<file path="src/rtl/yakbd_ps2_rx_if.sv">
// Key-event bus between the PS/2 receiver and the ASCII translation stage.
interface yakbd_ps2_rx_if;
  logic [7:0] pscode;
  logic       key_valid;
  logic       key_ready;
  logic       shift;
  logic       ctrl;
  logic       frame_err;
  logic       overflow;

  modport master (
    output pscode, key_valid, shift, ctrl, frame_err, overflow,
    input  key_ready
  );

  modport slave (
    input  pscode, key_valid, shift, ctrl, frame_err, overflow,
    output key_ready
  );
endinterface

</file>
<file path="src/rtl/yakbd_ps2_rx.sv">
// PS/2 keyboard receiver: line sync/filter, 11-bit frame deserialiser,
// E0/F0 prefix stripping, Shift/Ctrl tracking and a one-entry event register.
module yakbd_ps2_rx #(
  parameter int unsigned FILTER_LEN = 4,
  parameter int unsigned TIMEOUT    = 50000
) (
  input  logic           clk,
  input  logic           rst,
  input  logic           ps2_clk,
  input  logic           ps2_data,
  yakbd_ps2_rx_if.master kbd
);

  localparam int unsigned FC_W = $clog2(FILTER_LEN + 1);
  localparam int unsigned WD_W = $clog2(TIMEOUT + 1);

  localparam logic [1:0] ST_IDLE   = 2'd0;
  localparam logic [1:0] ST_DATA   = 2'd1;
  localparam logic [1:0] ST_PARITY = 2'd2;
  localparam logic [1:0] ST_STOP   = 2'd3;

  logic            c_s1, c_s2, d_s1, d_s2;
  logic            fclk, fclk_q;
  logic [FC_W-1:0] fcnt;
  logic            strike;

  logic [1:0]      state, state_d;
  logic [2:0]      bit_cnt, bit_cnt_d;
  logic [7:0]      shreg, shreg_d;
  logic            par, par_d;
  logic [WD_W-1:0] wd, wd_d;
  logic            byte_ok_c, err_c, tmo_c;

  logic ext, ext_d, brk, brk_d;
  logic shl, shl_d, shr, shr_d, ctl_l, ctl_l_d, ctl_r, ctl_r_d;
  logic ev_c;

  // Two-flop synchronisers; idle lines are high
  always_ff @(posedge clk or posedge rst) begin
    if (rst) begin
      c_s1 <= 1'b1;
      c_s2 <= 1'b1;
      d_s1 <= 1'b1;
      d_s2 <= 1'b1;
    end else begin
      c_s1 <= ps2_clk;
      c_s2 <= c_s1;
      d_s1 <= ps2_data;
      d_s2 <= d_s1;
    end
  end

  // Glitch filter: fclk follows c_s2 only after FILTER_LEN agreeing samples
  always_ff @(posedge clk or posedge rst) begin
    if (rst) begin
      fclk   <= 1'b1;
      fclk_q <= 1'b1;
      fcnt   <= '0;
    end else begin
      fclk_q <= fclk;
      if (c_s2 == fclk) begin
        fcnt <= '0;
      end else if (fcnt == FC_W'(FILTER_LEN - 1)) begin
        fclk <= c_s2;
        fcnt <= '0;
      end else begin
        fcnt <= fcnt + FC_W'(1);
      end
    end
  end

  assign strike = fclk_q & ~fclk;

  // Frame state and datapath registers
  always_ff @(posedge clk or posedge rst) begin
    if (rst) begin
      state   <= ST_IDLE;
      bit_cnt <= '0;
      shreg   <= '0;
      par     <= 1'b0;
      wd      <= '0;
    end else begin
      state   <= state_d;
      bit_cnt <= bit_cnt_d;
      shreg   <= shreg_d;
      par     <= par_d;
      wd      <= wd_d;
    end
  end

  // Frame next-state: deserialise, check parity/stop, watchdog
  always_comb begin
    state_d   = state;
    bit_cnt_d = bit_cnt;
    shreg_d   = shreg;
    par_d     = par;
    wd_d      = '0;
    byte_ok_c = 1'b0;
    err_c     = 1'b0;
    tmo_c     = 1'b0;
    if (state != ST_IDLE) wd_d = wd + WD_W'(1);
    case (state)
      ST_IDLE: begin
        if (strike && !d_s2) begin
          state_d   = ST_DATA;
          bit_cnt_d = '0;
        end
      end
      ST_DATA: begin
        if (strike) begin
          shreg_d   = {d_s2, shreg[7:1]};
          bit_cnt_d = bit_cnt + 3'd1;
          if (bit_cnt == 3'd7) state_d = ST_PARITY;
        end
      end
      ST_PARITY: begin
        if (strike) begin
          par_d   = d_s2;
          state_d = ST_STOP;
        end
      end
      ST_STOP: begin
        if (strike) begin
          state_d = ST_IDLE;
          if (d_s2 && ((^shreg) ^ par)) byte_ok_c = 1'b1;
          else                          err_c     = 1'b1;
        end
      end
      default: state_d = ST_IDLE;
    endcase
    if (strike) begin
      wd_d = '0;
    end else if ((state != ST_IDLE) && (wd_d == WD_W'(TIMEOUT))) begin
      state_d = ST_IDLE;
      wd_d    = '0;
      err_c   = 1'b1;
      tmo_c   = 1'b1;
    end
  end

  // Decoder: prefix flags, modifier updates and event generation
  always_comb begin
    ext_d   = ext;
    brk_d   = brk;
    shl_d   = shl;
    shr_d   = shr;
    ctl_l_d = ctl_l;
    ctl_r_d = ctl_r;
    ev_c    = 1'b0;
    if (tmo_c) begin
      ext_d = 1'b0;
      brk_d = 1'b0;
    end else if (byte_ok_c) begin
      case (shreg)
        8'hE0: ext_d = 1'b1;
        8'hF0: brk_d = 1'b1;
        default: begin
          ext_d = 1'b0;
          brk_d = 1'b0;
          if (shreg == 8'h12)      shl_d = ~brk;
          else if (shreg == 8'h59) shr_d = ~brk;
          else if (shreg == 8'h14) begin
            if (ext) ctl_r_d = ~brk;
            else     ctl_l_d = ~brk;
          end else begin
            ev_c = ~brk;
          end
        end
      endcase
    end
  end

  // Decoder state and modifier outputs
  always_ff @(posedge clk or posedge rst) begin
    if (rst) begin
      ext      <= 1'b0;
      brk      <= 1'b0;
      shl      <= 1'b0;
      shr      <= 1'b0;
      ctl_l    <= 1'b0;
      ctl_r    <= 1'b0;
      kbd.shift <= 1'b0;
      kbd.ctrl  <= 1'b0;
    end else begin
      ext      <= ext_d;
      brk      <= brk_d;
      shl      <= shl_d;
      shr      <= shr_d;
      ctl_l    <= ctl_l_d;
      ctl_r    <= ctl_r_d;
      kbd.shift <= shl_d | shr_d;
      kbd.ctrl  <= ctl_l_d | ctl_r_d;
    end
  end

  // One-entry event register with overflow on a blocked load
  always_ff @(posedge clk or posedge rst) begin
    if (rst) begin
      kbd.pscode    <= 8'h00;
      kbd.key_valid <= 1'b0;
      kbd.frame_err <= 1'b0;
      kbd.overflow  <= 1'b0;
    end else begin
      kbd.frame_err <= err_c;
      kbd.overflow  <= 1'b0;
      if (ev_c) begin
        if (!kbd.key_valid || kbd.key_ready) begin
          kbd.pscode    <= shreg;
          kbd.key_valid <= 1'b1;
        end else begin
          kbd.overflow <= 1'b1;
        end
      end else if (kbd.key_valid && kbd.key_ready) begin
        kbd.key_valid <= 1'b0;
      end
    end
  end

endmodule
</file>
<file path="src/flat_wrapper.sv">
// flat-port wrapper written by rule: the top's interface ports become plain ports
module yakbd_ps2_rx_flat 
#(
  parameter int unsigned FILTER_LEN = 4,
  parameter int unsigned TIMEOUT    = 50000
)
  (clk, rst, ps2_clk, ps2_data, kbd_pscode, kbd_key_valid, kbd_shift, kbd_ctrl, kbd_frame_err, kbd_overflow, kbd_key_ready);
  yakbd_ps2_rx_if kbd_i ();
  input  logic clk;
  input  logic rst;
  input  logic ps2_clk;
  input  logic ps2_data;
  output wire logic [$bits(kbd_i.pscode)-1:0] kbd_pscode;
  output wire logic [$bits(kbd_i.key_valid)-1:0] kbd_key_valid;
  output wire logic [$bits(kbd_i.shift)-1:0] kbd_shift;
  output wire logic [$bits(kbd_i.ctrl)-1:0] kbd_ctrl;
  output wire logic [$bits(kbd_i.frame_err)-1:0] kbd_frame_err;
  output wire logic [$bits(kbd_i.overflow)-1:0] kbd_overflow;
  input wire logic [$bits(kbd_i.key_ready)-1:0] kbd_key_ready;
  assign kbd_pscode = kbd_i.pscode;
  assign kbd_key_valid = kbd_i.key_valid;
  assign kbd_shift = kbd_i.shift;
  assign kbd_ctrl = kbd_i.ctrl;
  assign kbd_frame_err = kbd_i.frame_err;
  assign kbd_overflow = kbd_i.overflow;
  assign kbd_i.key_ready = kbd_key_ready;
  yakbd_ps2_rx #(.FILTER_LEN(FILTER_LEN), .TIMEOUT(TIMEOUT)) u_core (.clk(clk), .rst(rst), .ps2_clk(ps2_clk), .ps2_data(ps2_data), .kbd(kbd_i));
endmodule
</file>
<file path="config.mk">
export PLATFORM = asap7
export DESIGN_NAME = yakbd_ps2_rx_flat
export DESIGN_NICKNAME = d
export VERILOG_FILES = /design/src/rtl/yakbd_ps2_rx_if.sv /design/src/rtl/yakbd_ps2_rx.sv /design/src/flat_wrapper.sv
export SDC_FILE = /design/constraint.sdc
export NUM_CORES = 1
export LEC_CHECK = 0
export BUFFER_PORTS_ARGS = -buffer_cell BUFx2_ASAP7_75t_R
export CAP_MARGIN = 10
export CORE_ASPECT_RATIO = 1.1
export CORE_MARGIN = 0.5
export CORE_UTILIZATION = 30
export CORNER = WC
export DETAILED_ROUTE_END_ITERATION = 7
export PLACE_DENSITY = 0.47
export SLEW_MARGIN = 10
export SYNTH_ARGS = -nofsm -noshare
export SYNTH_HDL_FRONTEND = slang
export SYNTH_SLANG_ARGS = --single-unit
</file>
<file path="constraint.sdc">
# times in ps, capacitances in fF
create_clock -name clk -period 654 [get_ports clk]
set_input_delay 130.8 -clock clk [delete_from_list [all_inputs] [get_ports clk]]
set_output_delay 130.8 -clock clk [all_outputs]
set_load 10 [all_outputs]
</file>
==> results of run 1 <==
==> cells by family (layout without fill, tap and decap cells) <==
group,Yosys count,after routing
and+or+nand+nor,129,129
DFF,58,58
buffers and inverters,54,76
AOI/OAI and AO/OA,46,46
xor gates and xnor gates,17,17
other,1,58
==> power groups by stage <==
stage          registers (uW)  logic, uW  clock network, uW
2_1_floorplan             107        164                  0
3_3_place_gp              113        173                  0
3_5_place_dp              114        172                  0
4_1_cts                   112        173               75.7
5_1_grt                   114        182               78.6
6_report                  112        173               73.9
==> per-layer routing <==
| metal | wire length [um] | vias up | GRT usage, % |
|---|---|---|---|
| M1 | - | 1131 | - |
| M2 | 370 | 1724 | 14.5 |
| M3 | 378 | 85 | 10.7 |
| M4 | 40 | 24 | 1.56 |
| M5 | 27 | 0 | 3.04 |
| M6 | 0 | 0 | 0 |
| M7 | 0 | - | 0 |
==> registers in the layout, indices dropped and copies added (netlist names), 2 cells and up <==
register / flops
u_core.wd: 16
u_core.state: 2
u_core.fcnt: 3
u_core.kbd.pscode: 8
u_core.shreg: 8
u_core.bit_cnt: 3
==> worst max-delay path by stage <==
stage / end / slack (ps)
2_1_floorplan: u_core.brk / 111
3_3_place_gp: u_core.ext / 84
3_5_place_dp: u_core.ext / 79
4_1_cts: u_core.ext / 76
5_1_grt: u_core.ext / 64
6_report: u_core.ext / 72
==> through the flow <==
| step | area, sq um | setup slack [ps] | total power [uW] | instances |
|---|---|---|---|---|
| after global routing | 53.0 | 63.6 | 374 | 478 |
| after floorplan | 48.0 | 111 | 271 | 362 |
| final | 53.0 | 71.7 | 358 | 478 |
| after global placement | 51.0 | 83.6 | 286 | 462 |
| after detailed placement | 51.0 | 79.5 | 286 | 462 |
| after CTS | 53.0 | 76.3 | 361 | 478 |
==> cell type report <==
cell class,count,area (sq um),share of cell area (%)
Tie cell,58,2.54,4.78
Sequential cell,58,22.0,41.5
Tap cell,94,2.74,5.17
Timing Repair Buffer,20,1.46,2.75
Inverter,40,1.78,3.35
Clock buffer,14,1.88,3.55
Multi-Input combinational cell,192,20.5,38.6
Clock inverter,2,0.160,0.302
==> worst max-delay path, delay by kind of cell, from the launching register on <==
kind / cells / cell delay, ps
and+or+nand+nor: 4 / 266
AOI/OAI and AO/OA: 1 / 66
DFF: 1 / 119
xor gates and xnor gates: 1 / 60
buffers and inverters: 1 / 61
==> cell usage in the layout, fill, tap and decap left out, types with 9 or more instances in the layout <==
cell type	synthesis	final
AND2x2	13	13
AND3x1	16	16
BUFx2	10	20
BUFx4	0	9
DFFASRHQNx1	58	58
INVx1	40	39
NAND2x1	26	26
NOR2x1	13	13
OA21x2	19	19
OR3x1	16	16
OR4x1	16	16
OR5x1	11	11
TIEHIx1	1	58
XNOR2x2	10	10
==> summary.txt, run 1 <==
Synth
  • Post-synthesis xor/xnor area fraction: 5.99%
  • Most used DFF post-synth: DFFASRHQNx1
  • Top cell type's share of synthesized area: 48.3%
  • Simple-gate area share of the yosys netlist: 27.4%
  • Compound-gate portion of the synthesized area: 11.6%
  • Synth unique cells: 28
  • Ys async rst share: 100%
  • Cell taking the most area after synthesis: DFFASRHQNx1
  • Flop and latch count out of synthesis: 58
  • Largest family of logic cells by synthesized area: simple AND/OR/NAND/NOR gates
  • Synthesized area: 45.5 sq um
  • Post-Syn Instances: 305
  • Yosys warning total: 1
  • Most frequent cells after synthesis: DFFASRHQNx1, INVx1, NAND2x1
  • Syn Area/Cell: 0.149 sq um
  • Sequential share of the synthesized area: 48.3%
  • Synth area leaders: DFFASRHQNx1, NAND2x1, OA21x2
  • Area share of fa/ha/maj cells after synthesis: 0%
  • Count leader, synth: DFFASRHQNx1

STA
  • Final hold slack: 38.0 ps
  • Final setup skew: 5.55 ps
  • Max Slew Vio Count: 0
  • RSZ-0062 raised after global routing: false
  • Crit share post-route: 89.0%
  • Worst-Margin Slew: 205 ps
  • Setup TNS: 0 ps
  • Worst relative slew slack: 35.9%
  • Final hold viol count: 0
  • Period minus WS final: 582 ps
  • F_max: 1720 MHz
  • Final setup viols: 0

Clock tree
  • Number of buffers created by CTS: 9
  • Clk slew on worst S/H paths: 30 ps
  • TritonCTS clock tree: done
  • CTS sink cnt: 58
  • Root Driver: BUFx4
  • Post-CTS Setup Bufs: 0
  • H-Tree Depth: 3
  • Worst-Skew Late Latency: 91 ps
  • Clock Tree Buf Depth: 2
  • Cts hold-fix bufs: 0
  • PostCTS Resize Cnt: 0

Place
  • I/O Buffers: 17
  • Placer congestion estimate: 0.523
  • Dpl hpwl: 570 um

Global routing
  • Overall routing resource usage: 6.02%
  • Total gr overflow: 0
  • Vias in the first global route: 2749
  • First-pass GRT wire length: 1320 um
  • Largest net degree at the start of global routing: 42

Detailed routing
  • Via density: 6.20
  • DRC viols: 0
  • DR pass1 iterations: 4
  • Initial DRC count: 78
  • Wire length per cell: 1.71 um
  • Via count: 2964
  • ANT nets after route: 0
  • Drt total wl: 817 um

Worst hold path
  • WHS Endpoint: u_core.d_s1
  • Worst hold stages: 1
  • Hold crit path type: in -> reg
  • Hold Crit Start: ps2_data

Worst setup path
  • Worst r2r src: u_core.wd[0]
  • CP Launch Type: register
  • CP max FO: 7
  • Worst setup path category: reg -> reg
  • WP data required: 737 ps
  • R2r worst-path depth: 7
  • CP peak stage delay: 120 ps
  • Slowest CP cell: DFFASRHQNx1
  • Endpoint arrival time on the critical path: 665 ps
  • Nature of the critical path endpoint: register
  • Reg2reg setup slack: 72 ps
  • Crit path from: u_core.wd[0]
  • Reg-to-Reg End: u_core.ext
  • Crit-path cells: OR4x1 -> BUFx2 -> OR3x1 -> XOR2x2 -> NAND2x1 -> OR5x1 -> OA211x2

Power and ir drop
  • Combinational power share: 48.2%
  • Flop pwr share: 31.2%
  • LEAKAGE: 0.495 uW
  • Clk pwr share: 20.6%
  • Cell Int Power: 201 uW
  • P_sw: 157 uW
  • Worst IR drop on VDD: 2720 uV
  • Switching Share: 43.8%
  • PD cells: 6760 nW/um^2

Cells and area
  • Area delta synth->final: 16.5%
  • Antenna diodes: 0
  • Nets: 384
  • Fillers: 744
  • Share of layout cells above drive strength 1: 25.5%
  • Final core occ: 35.8%

Floorplan
  • Core area: 148 sq um
  • IO Pins: 18
  • Die X: 12.7 um
  • Starting density of the core: 30.8%
  • Die Y: 13.9 um
  • Row cnt: 47
  • DIE AREA: 177 sq um

Status
  • Outcome: finished clean

Run
  • Number of max-cap violations: 0
(Power assumes the default switching activity.)
==> run 2: changes to the inputs <==
--- a/config.mk
+++ b/config.mk
@@ -5,10 +5,10 @@
 export SDC_FILE = /design/constraint.sdc
 export NUM_CORES = 1
 export LEC_CHECK = 0
+export ABC_AREA = 1
 export BUFFER_PORTS_ARGS = -buffer_cell BUFx2_ASAP7_75t_R
 export CAP_MARGIN = 10
 export CORE_ASPECT_RATIO = 1.1
-export CORE_MARGIN = 0.5
 export CORE_UTILIZATION = 30
 export CORNER = WC
 export DETAILED_ROUTE_END_ITERATION = 7
==> summary.txt, run 2 <==
Status
  • Outcome: finished clean (unchanged)

Place
  • Placer congestion estimate: 0.506 (was 0.523)
  • I/O Buffers: 17 (unchanged)
  • Dpl ws: 96.7 ps (was 79.5 ps)
  • Dpl hpwl: 610 um (was 570 um)

Clock tree
  • Cts hold-fix bufs: 0 (unchanged)
  • H-Tree Depth: 3 (unchanged)
  • PostCTS Resize Cnt: 0 (unchanged)
  • Clk slew on worst S/H paths: 29 ps (was 30 ps)
  • CTS sink cnt: 58 (unchanged)
  • Root Driver: BUFx4 (unchanged)
  • Number of buffers created by CTS: 9 (unchanged)
  • Clock Tree Buf Depth: 2 (unchanged)
  • TritonCTS clock tree: done (unchanged)
  • Post-CTS Setup Bufs: 0 (unchanged)
  • Worst-Skew Late Latency: 90 ps (was 91 ps)

STA
  • Final hold viol count: 0 (unchanged)
  • RSZ-0062 raised after global routing: false (unchanged)
  • Setup WS post-layout: 97.8 ps (was 71.7 ps)
  • Crit share post-route: 85.0% (was 89.0%)
  • F_max: 1800 MHz (was 1720 MHz)
  • Worst-Margin Slew: 193 ps (was 205 ps)
  • Final setup viols: 0 (unchanged)
  • Worst relative slew slack: 39.7% (was 35.9%)
  • Setup TNS: 0 ps (unchanged)
  • Max Slew Vio Count: 0 (unchanged)
  • Final setup skew: 5.93 ps (was 5.55 ps)
  • Period minus WS final: 556 ps (was 582 ps)

Power and ir drop
  • LEAKAGE: 0.558 uW (was 0.495 uW)
  • Worst IR drop on VDD: 1150 uV (was 2720 uV)
  • PD cells: 5460 nW/um^2 (was 6760 nW/um^2)

Worst setup path
  • Reg-to-Reg End: u_core.kbd.pscode[5] (was u_core.ext)
  • Worst setup path category: reg -> reg (unchanged)
  • CP peak stage delay: 129 ps (was 120 ps)
  • WP data required: 712 ps (was 737 ps)
  • Reg2reg setup slack: 98 ps (was 72 ps)
  • Top delay family on crit path: simple AND/OR/NAND/NOR gates (unchanged)
  • CP Launch Type: register (unchanged)
  • CP max FO: 10 (was 7)
  • Endpoint arrival time on the critical path: 614 ps (was 665 ps)
  • Crit-path cells: XOR2x1 -> NAND2x1 -> NAND3x1 -> NAND2x1 -> AOI21x1 -> NAND3x2 -> NOR2x2 -> INVx8 -> OAI21x1 -> NAND2x2 (was OR4x1 -> BUFx2 -> OR3x1 -> XOR2x2 -> NAND2x1 -> OR5x1 -> OA211x2)
  • CP bufs+invs: 1 (unchanged)
  • Cell repeated most along the worst path: NAND2x1
  • Slowest CP cell: DFFASRHQNx1 (unchanged)
  • Worst r2r src: u_core.shreg[7] (was u_core.wd[0])
  • R2r worst-path depth: 10 (was 7)
  • Nature of the critical path endpoint: register (unchanged)

Cells and area
  • Max reg flops: 16 (unchanged)
  • Most frequent cells in the layout: INVx1, DFFASRHQNx1, TIEHIx1 (was DFFASRHQNx1, TIEHIx1, INVx1)
  • Share of layout cells above drive strength 1: 20.2% (was 25.5%)
  • Antenna diodes: 0 (unchanged)
  • Nets: 450 (was 384)
  • Biggest regs: u_core.wd: 16 flops, u_core.kbd.pscode: 8 flops, u_core.shreg: 8 flops (unchanged)
  • Commonest non-fill, non-tap cell in the layout: INVx1
  • Area delta synth->final: 15.6% (was 16.5%)
  • Biggest register: u_core.wd (unchanged)

Synth
  • Synth unique cells: 30 (was 28)
  • Ys async rst share: 100% (unchanged)
  • Syn Area/Cell: 0.139 sq um (was 0.149 sq um)
  • Synth area leaders: DFFASRHQNx1, NOR2x1, NAND2x1 (was DFFASRHQNx1, NAND2x1, OA21x2)
  • Post-Syn Instances: 362 (was 305)
  • Yosys warning total: 1 (unchanged)
  • Most frequent cells after synthesis: INVx1, DFFASRHQNx1, NOR2x1 (was DFFASRHQNx1, INVx1, NAND2x1)
  • Top cell type's share of synthesized area: 43.8% (was 48.3%)
  • Cell taking the most area after synthesis: DFFASRHQNx1 (unchanged)
  • Sequential share of the synthesized area: 43.8% (was 48.3%)
  • Flop and latch count out of synthesis: 58 (unchanged)
  • Count leader, synth: INVx1 (was DFFASRHQNx1)
  • Most used DFF post-synth: DFFASRHQNx1 (unchanged)
  • Synthesized area: 50.2 sq um (was 45.5 sq um)

Floorplan
  • Core area: 163 sq um (was 148 sq um)
  • Die X: 14.3 um (was 12.7 um)
  • Row cnt: 49 (was 47)
  • IO Pins: 18 (unchanged)
  • Starting density of the core: 30.8% (about the same)
  • DIE AREA: 223 sq um (was 177 sq um)
  • Die Y: 15.6 um (was 13.9 um)

Worst hold path
  • Hold Crit Start: ps2_data (unchanged)
  • WHS Endpoint: u_core.d_s1 (unchanged)
  • Worst hold stages: 1 (unchanged)
  • Hold crit path type: in -> reg (unchanged)

Global routing
  • Total gr overflow: 0 (unchanged)
  • Vias in the first global route: 2928 (was 2749)
  • First-pass GRT wire length: 1380 um (was 1320 um)
  • Overall routing resource usage: 4.88% (was 6.02%)
  • Largest net degree at the start of global routing: 38 (was 42)

Detailed routing
  • Drt total wl: 823 um (was 817 um)
  • DR pass1 iterations: 4 (unchanged)
  • Initial DRC count: 77 (was 78)
  • ANT nets after route: 0 (unchanged)
  • Wire length per cell: 1.51 um (was 1.71 um)
  • Via count: 3056 (was 2964)
  • DRC viols: 0 (unchanged)
  • Via density: 5.62 (was 6.20)

Run
  • Number of max-cap violations: 0 (unchanged)
## run 2: cell types whose count changed after synthesis, sizes merged, moves of 14 or more
cell and change:
NOR2 +35, INV +29, NAND3 +18, NAND2 +17
OAI21 +16, OR4 -16, OR3 -14
## run 2: cell families after synthesis
family | Yosys count | synth area share (%)
and+or+nand+nor | 158 | 33.0
buffers and inverters | 74 | 6.99
AOI/OAI and AO/OA | 64 | 13.8
DFF | 58 | 43.8
xor gates and xnor gates | 7 | 2.32
other | 1 | 0.0871
## run 2: stage by stage
| step | area, sq um | std cells | util, % | power [uW] | hold WS, ps |
|---|---|---|---|---|---|
| floorplan | 52.7 | 419 | - | 247 | 67.2 |
| global placement | 56.7 | 532 | 34.8 | 262 | 67.6 |
| detailed placement | 56.7 | 532 | 34.8 | 263 | 68.2 |
| CTS | 58.1 | 544 | 35.7 | 321 | 34.8 |
| global route | 58.1 | 544 | 35.7 | 332 | 30.1 |
| finish | 58.1 | 544 | 35.7 | 317 | 38.7 |
## run 2: report_power, final
group          total, uW  switching (uW)  internal [uW]
Sequential           109            20.8           88.2
Clock               57.0            27.6           29.4
Combinational        151            92.5           57.8
## run 2: worst max path at each step
stage,depth (start not counted),endpoint,slack (ps),startpoint
2_1_floorplan,10,u_core.kbd.pscode[0],128,u_core.shreg[7]
3_3_place_gp,10,u_core.kbd.pscode[2],104,u_core.shreg[7]
3_5_place_dp,10,u_core.kbd.pscode[6],97,u_core.shreg[7]
4_1_cts,10,u_core.kbd.pscode[5],93,u_core.shreg[7]
5_1_grt,10,u_core.kbd.pscode[5],71,u_core.shreg[7]
6_report,10,u_core.kbd.pscode[5],98,u_core.shreg[7]
## run 2: metal layers
layer / global-route usage (%) / wire, um / vias to the layer above
M1: - / - / 1226
M7: 0 / 0 / -
M4: 1.79 / 31 / 20
M3: 9.25 / 403 / 69
M5: 2.03 / 25 / 0
M6: 0 / 0 / 0
M2: 10.9 / 363 / 1741
## run 2: area by class of cell
type | instances | area, sq um
well taps | 98 | 2.86
inverters | 69 | 3.18
repair buffers | 20 | 1.46
multi-input cells | 229 | 24.7
tie cells | 58 | 2.54
flip-flops and latches | 58 | 22.0
clock buffers | 12 | 1.37
fillers | 832 | 105
==> run 3: changes to the inputs <==
--- a/config.mk
+++ b/config.mk
@@ -6,13 +6,13 @@
 export NUM_CORES = 1
 export LEC_CHECK = 0
 export ABC_AREA = 1
-export BUFFER_PORTS_ARGS = -buffer_cell BUFx2_ASAP7_75t_R
 export CAP_MARGIN = 10
 export CORE_ASPECT_RATIO = 1.1
 export CORE_UTILIZATION = 30
 export CORNER = WC
 export DETAILED_ROUTE_END_ITERATION = 7
-export PLACE_DENSITY = 0.47
+export DONT_BUFFER_PORTS = 1
+export PLACE_DENSITY = 0.46
 export SLEW_MARGIN = 10
 export SYNTH_ARGS = -nofsm -noshare
 export SYNTH_HDL_FRONTEND = slang
==> summary.txt, run 3 (synthesis gave the netlist of run 2 again) <==
STA
  • Period minus WS final: 557 ps (was 556 ps)
  • Max Slew Vio Count: 0 (unchanged)
  • F_max: 1790 MHz (was 1800 MHz)
  • Final setup viols: 0 (unchanged)
  • Final setup skew: 5.69 ps (was 5.93 ps)
  • Crit share post-route: 85.2% (was 85.0%)
  • Worst relative slew slack: 30.9% (was 39.7%)
  • RSZ-0062 raised after global routing: false (unchanged)
  • Setup TNS: 0 ps (unchanged)
  • Final hold viol count: 0 (unchanged)
  • Worst-Margin Slew: 221 ps (was 193 ps)

Clock tree
  • Post-CTS Setup Bufs: 0 (unchanged)
  • TritonCTS clock tree: done (unchanged)
  • Worst-Skew Late Latency: 90 ps (about the same)
  • Cts hold-fix bufs: 0 (unchanged)
  • Clk slew on worst S/H paths: 29 ps (about the same)
  • Number of buffers created by CTS: 9 (unchanged)
  • Clock Tree Buf Depth: 2 (unchanged)
  • H-Tree Depth: 3 (unchanged)
  • PostCTS Resize Cnt: 0 (unchanged)
  • CTS sink cnt: 58 (unchanged)
  • Root Driver: BUFx4 (unchanged)

Worst setup path
  • CP bufs+invs: 1 (unchanged)
  • CP max FO: 10 (unchanged)
  • Reg-to-Reg End: u_core.kbd.pscode[6] (was u_core.kbd.pscode[5])
  • R2r worst-path depth: 10 (unchanged)
  • CP peak stage delay: 129 ps (about the same)
  • Slowest CP cell: DFFASRHQNx1 (unchanged)
  • CP Launch Type: register (unchanged)
  • Worst setup path category: reg -> reg (unchanged)
  • Nature of the critical path endpoint: register (unchanged)
  • Cell repeated most along the worst path: NAND2x1 (unchanged)
  • Crit path from: u_core.shreg[7] (unchanged)
  • Crit-path cells: XOR2x1 -> NAND2x1 -> NAND3x1 -> NAND2x1 -> AOI21x1 -> NAND3x2 -> NOR2x2 -> INVx8 -> OAI21x1 -> NAND2x2 (unchanged)
  • Reg2reg setup slack: 97 ps (was 98 ps)
  • WP data required: 715 ps (was 712 ps)
  • Worst r2r src: u_core.shreg[7] (unchanged)
  • Endpoint arrival time on the critical path: 618 ps (was 614 ps)
  • Top delay family on crit path: simple AND/OR/NAND/NOR gates (unchanged)

Place
  • Dpl hpwl: 610 um (about the same)
  • Post-DP Area: 55.5 sq um (was 56.7 sq um)
  • I/O Buffers: 0 (was 17)
  • Placed cells: 516 (was 532)
  • Placer congestion estimate: 0.496 (was 0.506)

Cells and area
  • Biggest regs: u_core.wd: 16 flops, u_core.kbd.pscode: 8 flops, u_core.shreg: 8 flops (unchanged)
  • Most frequent cells in the layout: INVx1, DFFASRHQNx1, TIEHIx1 (unchanged)
  • Biggest register: u_core.wd (unchanged)
  • Area delta synth->final: 14.7% (was 15.6%)
  • Nets: 434 (was 450)
  • Final std cells w/o fill: 532 (was 544)
  • Finished Cell Area: 57.6 sq um (was 58.1 sq um)
  • Share of layout cells above drive strength 1: 18.0% (was 20.2%)
  • Antenna diodes: 0 (unchanged)
  • Max reg flops: 16 (unchanged)
  • Commonest non-fill, non-tap cell in the layout: INVx1 (unchanged)

Power and ir drop
  • Combinational power share: 44.6% (was 47.6%)
  • Clk pwr share: 22.6% (was 18.0%)
  • PD cells: 5770 nW/um^2 (was 5460 nW/um^2)
  • Worst IR drop on VDD: 1130 uV (was 1150 uV)
  • Flop pwr share: 32.8% (was 34.4%)
  • LEAKAGE: 0.541 uW (was 0.558 uW)
  • Switching Share: 43.1% (was 44.4%)
  • Cell Int Power: 188 uW (was 175 uW)
  • P_sw: 143 uW (was 141 uW)

Floorplan
  • Core area: 163 sq um (unchanged)
  • Starting density of the core: 30.8% (unchanged)
  • Row cnt: 49 (unchanged)
  • Die Y: 15.6 um (unchanged)
  • Die X: 14.3 um (unchanged)
  • DIE AREA: 223 sq um (unchanged)
  • IO Pins: 18 (unchanged)

Detailed routing
  • Wire length per cell: 1.53 um (was 1.51 um)
  • DRC viols: 0 (unchanged)
  • Via density: 5.56 (was 5.62)
  • Drt total wl: 812 um (was 823 um)
  • DR pass1 iterations: 4 (unchanged)
  • Via count: 2959 (was 3056)
  • ANT nets after route: 0 (unchanged)
  • Initial DRC count: 56 (was 77)

Global routing
  • Vias in the first global route: 2892 (was 2928)
  • First-pass GRT wire length: 1390 um (was 1380 um)
  • Total gr overflow: 0 (unchanged)
  • Overall routing resource usage: 4.87% (was 4.88%)
  • Largest net degree at the start of global routing: 44 (was 38)

Worst hold path
  • Hold Crit Start: ps2_clk (was ps2_data)
  • Hold crit path type: in -> reg (unchanged)
  • Worst hold stages: 0 (was 1)
  • WHS Endpoint: u_core.c_s1 (was u_core.d_s1)

Status
  • Outcome: finished clean (unchanged)

Run
  • Number of max-cap violations: 0 (unchanged)
==> run 3: cell count changes in the layout (fill, tap and decap cells not counted) <==
cell and change:
BUFx2 -17, INVx3 +2, BUFx10 +3
==> run 3: worst reg2reg max path, stage by stage (launching register included) <==
cell and delay, ps:
DFFASRHQNx1 129, XOR2x1 58, NAND2x1 29, NAND3x1 27
NAND2x1 24, AOI21x1 29, NAND3x2 63, NOR2x2 83
INVx8 36, OAI21x1 28, NAND2x2 24
==> run 3: area by class of cell <==
class / count / area [sq um]
Fill cell: 810 / 105
Multi-Input combinational cell: 229 / 24.7
Sequential cell: 58 / 22.0
Inverter: 69 / 3.18
Tap cell: 98 / 2.86
Tie cell: 58 / 2.54
Clock buffer: 14 / 1.91
Timing Repair Buffer: 4 / 0.292
Clock inverter: 2 / 0.146
==> run 3: how the worst max path moves through the flow <==
stage                      endpoint  slack (ps)  cells after the start
6_report       u_core.kbd.pscode[6]          97                     10
3_5_place_dp   u_core.kbd.pscode[1]          89                     10
3_3_place_gp   u_core.kbd.pscode[6]          98                     10
4_1_cts        u_core.kbd.pscode[1]          89                     10
2_1_floorplan  u_core.kbd.pscode[0]         128                     10
5_1_grt        u_core.kbd.pscode[6]          72                     10
==> run 3: stage by stage <==
| step | hold WS (ps) | utilization [%] | total power [uW] | setup slack, ps |
|---|---|---|---|---|
| finish | 12.3 | 35.4 | 332 | 96.7 |
| global route | 0.418 | 35.4 | 348 | 71.6 |
| CTS | 6.43 | 35.4 | 336 | 88.5 |
| detailed placement | 68.2 | 34.1 | 260 | 89.5 |
| global placement | 67.6 | 34.1 | 260 | 97.9 |
| floorplan | 67.2 | - | 247 | 128 |
==> run 3: power by group through the flow <==
stage          combinational (uW)  clock [uW]  sequential [uW]
2_1_floorplan                 138           0              108
3_3_place_gp                  149           0              110
3_5_place_dp                  150           0              111
4_1_cts                       150        77.3              109
5_1_grt                       157        80.1              111
6_report                      148        75.2              109
==> run 3: routing by layer <==
metal	vias up	GRT usage [%]	routed length, um
M7	-	0	0
M6	0	0	0
M5	0	2.38	31
M4	24	1.26	21
M3	52	9.33	404
M2	1686	11.0	354
M1	1197	-	-
